==> config.mk <==
export PLATFORM = asap7
export DESIGN_NAME = run_controller
export DESIGN_NICKNAME = d
export VERILOG_FILES = /design/src/rtl/run_ctrl_pkg.sv /design/src/rtl/sat_counter.sv /design/src/rtl/run_controller.sv
export SDC_FILE = /design/constraint.sdc
export NUM_CORES = 1
export LEC_CHECK = 0
export BUFFER_PORTS_ARGS = -buffer_cell BUFx2_ASAP7_75t_R
export CORE_MARGIN = 1.5
export CORE_UTILIZATION = 45
export CORNER = BC
export CTS_BUF_LIST = BUFx16f_ASAP7_75t_R
export CTS_CLUSTER_DIAMETER = 20
export DETAILED_ROUTE_END_ITERATION = 16
export MAX_ROUTING_LAYER = M5
export PLACE_DENSITY = 0.74
export SETUP_SLACK_MARGIN = 40.0
export SYNTH_ARGS = -nofsm -noshare
export SYNTH_HDL_FRONTEND = slang
export SYNTH_SLANG_ARGS = --single-unit
==> constraint.sdc <==
# times in ps, capacitances in fF
create_clock -name clk -period 774 [get_ports clk]
set_clock_uncertainty 15 [all_clocks]
set_input_delay 38.7 -clock clk [delete_from_list [all_inputs] [get_ports clk]]
set_output_delay 38.7 -clock clk [all_outputs]
set_load 0.5 [all_outputs]
==> src/rtl/run_ctrl_pkg.sv <==
// run_ctrl_pkg: shared state encoding and default parameters for run_controller
package run_ctrl_pkg;
    typedef enum logic [2:0] {IDLE, REQ, RUN, DUMP, FINISH} state_t;
    localparam int DEF_CYCLE_WIDTH    = 32;
    localparam int DEF_TIMEOUT_CYCLES = 1000000;
    localparam int DEF_ADDR_WIDTH     = 8;
endpackage

==> src/rtl/sat_counter.sv <==
// sat_counter: up-counter with clear that sticks at all-ones instead of wrapping
module sat_counter #(
    parameter int WIDTH = 32
) (
    input  logic             clk,
    input  logic             reset,
    input  logic             clear,
    input  logic             inc,
    output logic [WIDTH-1:0] count
);
    always_ff @(posedge clk)
        if (reset || clear) count <= '0;
        else if (inc && count != '1) count <= count + WIDTH'(1);
endmodule

==> src/rtl/run_controller.sv <==
// run_controller: pulses the processor, times the run with a timeout, then streams
// a window of data memory back to the host through a valid/ready port
module run_controller
    import run_ctrl_pkg::*;
#(
    parameter int CYCLE_WIDTH    = DEF_CYCLE_WIDTH,
    parameter int TIMEOUT_CYCLES = DEF_TIMEOUT_CYCLES,
    parameter int ADDR_WIDTH     = DEF_ADDR_WIDTH
) (
    input  logic                   clk,
    input  logic                   reset,
    input  logic                   start,
    input  logic [ADDR_WIDTH-1:0]  dump_base,
    input  logic [ADDR_WIDTH:0]    dump_len,
    output logic                   req,
    input  logic                   done,
    output logic [ADDR_WIDTH-1:0]  mem_addr,
    input  logic [7:0]             mem_data,
    output logic                   out_valid,
    input  logic                   out_ready,
    output logic [7:0]             out_data,
    output logic [ADDR_WIDTH-1:0]  out_addr,
    output logic                   busy,
    output logic                   finished,
    output logic                   timeout,
    output logic [CYCLE_WIDTH-1:0] cycle_count
);
    localparam logic [CYCLE_WIDTH-1:0] LIMIT = CYCLE_WIDTH'(TIMEOUT_CYCLES - 1);
    state_t state, state_nxt;
    logic [ADDR_WIDTH-1:0] base;
    logic [ADDR_WIDTH:0] len, idx;
    logic cnt_clr, cnt_inc, tmo_set;
    always_comb begin
        state_nxt = state;
        req       = 1'b0;
        finished  = 1'b0;
        out_valid = 1'b0;
        cnt_clr   = 1'b0;
        cnt_inc   = 1'b0;
        tmo_set   = 1'b0;
        case (state)
            IDLE: if (start) begin
                state_nxt = REQ;
                cnt_clr   = 1'b1;
            end
            REQ: begin
                req       = 1'b1;
                state_nxt = RUN;
            end
            RUN: if (done) state_nxt = len != '0 ? DUMP : FINISH;
            else begin
                cnt_inc = 1'b1;
                if (cycle_count == LIMIT) begin
                    tmo_set   = 1'b1;
                    state_nxt = FINISH;
                end
            end
            DUMP: begin
                out_valid = 1'b1;
                if (out_ready && idx == len - (ADDR_WIDTH + 1)'(1)) state_nxt = FINISH;
            end
            FINISH: begin
                finished  = 1'b1;
                state_nxt = IDLE;
            end
            default: state_nxt = IDLE;
        endcase
    end
    assign busy     = state != IDLE;
    assign mem_addr = state == DUMP ? base + idx[ADDR_WIDTH-1:0] : '0;
    assign out_addr = mem_addr;
    assign out_data = state == DUMP ? mem_data : '0;
    always_ff @(posedge clk)
        if (reset) begin
            state   <= IDLE;
            base    <= '0;
            len     <= '0;
            idx     <= '0;
            timeout <= 1'b0;
        end else begin
            state <= state_nxt;
            if (cnt_clr) begin
                base    <= dump_base;
                len     <= dump_len;
                idx     <= '0;
                timeout <= 1'b0;
            end
            if (tmo_set) timeout <= 1'b1;
            if (out_valid && out_ready) idx <= idx + (ADDR_WIDTH + 1)'(1);
        end
    sat_counter #(.WIDTH(CYCLE_WIDTH)) u_cnt (
        .clk  (clk),
        .reset(reset),
        .clear(cnt_clr),
        .inc  (cnt_inc),
        .count(cycle_count)
    );
endmodule

==> results.cfg <==
[run]
maxCapViolCount = 0

[synth]
netlist_top_cells_area = DFFHQNx1 (34%), OA211x2 (6.1%), NAND2x1 (4.9%), XNOR2x2 (4.8%), INVx1 (4.7%)
ys_ff_latch = 62
ys.warnings.count = 1
synth_ff_type = DFFHQNx1
syn_inst = 429
yosysMostFrequentCell = DFFHQNx1
syn_area_per_cell_um2 = 0.1242
async_flop_share = 0
yosysSeqAreaShare = 0.3393
synthDistinctLibCells = 34
netlist_area_um2 = 53.29
yosys.area.top_type = DFFHQNx1
synth_common_cells = DFFHQNx1 (62), INVx1 (57), NAND2x1 (30)
synth_top_area_frac = 0.3393
synthesis.nets = 463

[timing]
hold_slack_ps = 5.434
fin_crit_sh = 0.5083
fmax_ghz = 2.542
setup_viol = 0
slew_headroom = 0.3913
worst_pin_slew_ps = 194.8
final_hold_viol_count = 0
fin_crit_ps = 393.4
tns_ps = 0
rsz0062_at_grt = no
final-max-slew-violation-count = 0

[routing]
drtAntennaViolNets = 0
route.vias.total = 4069
first_iter_violations = 148
drc = 0
m2_length_um = 414
routed_wl_mm = 1.144
vias_per_cell = 6.932
dr.max_layer_used = M5
first_pass_iters = 4
dr_wl_m3_um = 562
post_drt_wl_per_cell_um = 1.949
routed-wl-m4_um = 97

[clocking]
cts_tree = done
holdBufCountCts = 0
htreeDepth = 3
cts_setup_buffers = 0
clock_latency_ps = 38
clkSinkCount = 62
cts_resized = 0
ctsRootBufferMaster = BUFx16f
clock_path_buffers = 2
clk_transition_reported_paths_ps = 9
cts_buffers = 9

[floorplanning]
die_x_um = 13.88
start_util = 0.4663
ios = 91
rows = 39
die_height_um = 13.88
core-area_um2 = 114.3
die_area_um2 = 192.7

[critical_path]
crit_chain = OR2x2 -> FAx1 -> INVx1 -> MAJx2 -> MAJx2 -> MAJx2 -> MAJx2 -> FAx1 -> XNOR2x2 -> XNOR2x2 -> AND2x2 -> BUFx2
regToRegSetupSlack_ps = 471
cpMostUsedCell = MAJx2
path_buf_inv = 2
cp.arrival_ps = 340
criticalPathCategory = reg2out
critPathRequiredTime_ps = 720
crit_family = adder cells
critPathSlowestCell = DFFHQNx1
startpoint_type = flop
worstPathMaxFanout = 9
endpoint_kind = output pin
max_stage_delay_ps = 55

[power]
internal-power_uw = 298.0
comb_power_share = 0.193
clkPwrFrac = 0.449
pwr-share-seq = 0.358
finalPower_uw = 406.9
leakage_nw = 41.96
ir_worst_vdd_uv = 4136
switching_share = 0.2674
powerDensity_mw_per_mm2 = 6379
power.net_switching_uw = 108.8

[hold_path]
hold_class = in2reg

[global_routing]
first_global_vias = 3880
grt_overflow = 0
grt_max_degree = 33
grt_usage = 0.09565
grt_pass1_wl_mm = 1.850

[place]
io_buffer_count = 90
gp_congestion = 0.5815
dp_hpwl_um = 867.7

[outcome]
status = finished clean

[cells_and_area]
n_antenna_cell = 0
nets = 538
syn2layout_area_growth_pct = 19.70
fin_util = 0.5581
drive_gt1_frac = 0.4185
state kept, by name, summed over array words and instances, names as in the netlist:
signal       flops
base             8
u_cnt.count     32
state            3
timeout          1
len              9
idx              9
final cells by class:
cell class	instances	area, um2
Clock buffer	10	3.208
Clock inverter	6	0.4374
Fill cell	613	50.51
Inverter	57	2.493
Multi-Input combinational cell	284	30.73
Sequential cell	62	18.08
Tap cell	78	2.274
Timing Repair Buffer	90	6.561
per-stage QoR:
step / setup WS [ps] / area [um2] / std cells
floorplan: 441.3 / 53.29 / 429
global placement: 425.4 / 60.14 / 571
detailed placement: 421.9 / 60.14 / 571
CTS: 379.6 / 63.79 / 587
global route: 371.0 / 63.79 / 587
finish: 380.6 / 63.79 / 587
logic make-up after synthesis:
group                    after synthesis  synth area share
buffers and inverters                 83           0.08399
XOR/XNOR                              26           0.07880
AND/OR/NAND/NOR                      181            0.3226
flip-flops                            62            0.3393
adder cells (fa/ha/maj)                8           0.02517
AO/OA/AOI/OAI                         69            0.1502
metal layers:
layer	up-vias	track usage
M4	77	0.02927
M1	1592	-
M7	-	-
M2	2151	0.1525
M6	0	-
M5	0	0.03484
M3	249	0.1436
final timing paths:
| check | start | endpoint | depth (start not counted) |
|---|---|---|---|
| worst min-delay path | reset | idx[5]$_SDFFE_PP0P_ | 2 |
| worst max register to register | state[0]$_SDFFE_PP0P_ | u_cnt.count[11]$_SDFFE_PP0P_ | 4 |
| worst max-delay path | idx[0]$_SDFFE_PP0P_ | mem_addr[7] | 12 |
| worst min register to register | u_cnt.count[4]$_SDFFE_PP0P_ | u_cnt.count[4]$_SDFFE_PP0P_ | 1 |
cells in the final DEF, fill, tap and decap left out, drive strengths merged, types with 4 or more instances in the layout:
cell | synthesis | final
BUF | 26 | 100
INV | 57 | 63
DFFHQN | 62 | 62
NAND2 | 31 | 31
AND2 | 28 | 28
OA211 | 28 | 28
AND3 | 28 | 28
OR3 | 22 | 22
OR4 | 19 | 19
XNOR2 | 18 | 18
NOR2 | 17 | 17
OAI21 | 14 | 14
AND4 | 13 | 13
AO21 | 12 | 12
OR2 | 10 | 10
XOR2 | 8 | 8
AOI21 | 8 | 8
MAJ | 4 | 4
OR5 | 4 | 4
AND5 | 4 | 4
FA | 4 | 4
power groups by stage:
| stage | Clock, mW | Sequential, mW | Combinational [mW] |
|---|---|---|---|
| 2_1_floorplan | 0 | 0.145 | 0.0709 |
| 3_3_place_gp | 0 | 0.148 | 0.0776 |
| 3_5_place_dp | 0 | 0.148 | 0.0783 |
| 4_1_cts | 0.184 | 0.146 | 0.0786 |
| 5_1_grt | 0.189 | 0.146 | 0.0819 |
| 6_report | 0.183 | 0.146 | 0.0786 |
(Power assumes the default switching activity.)
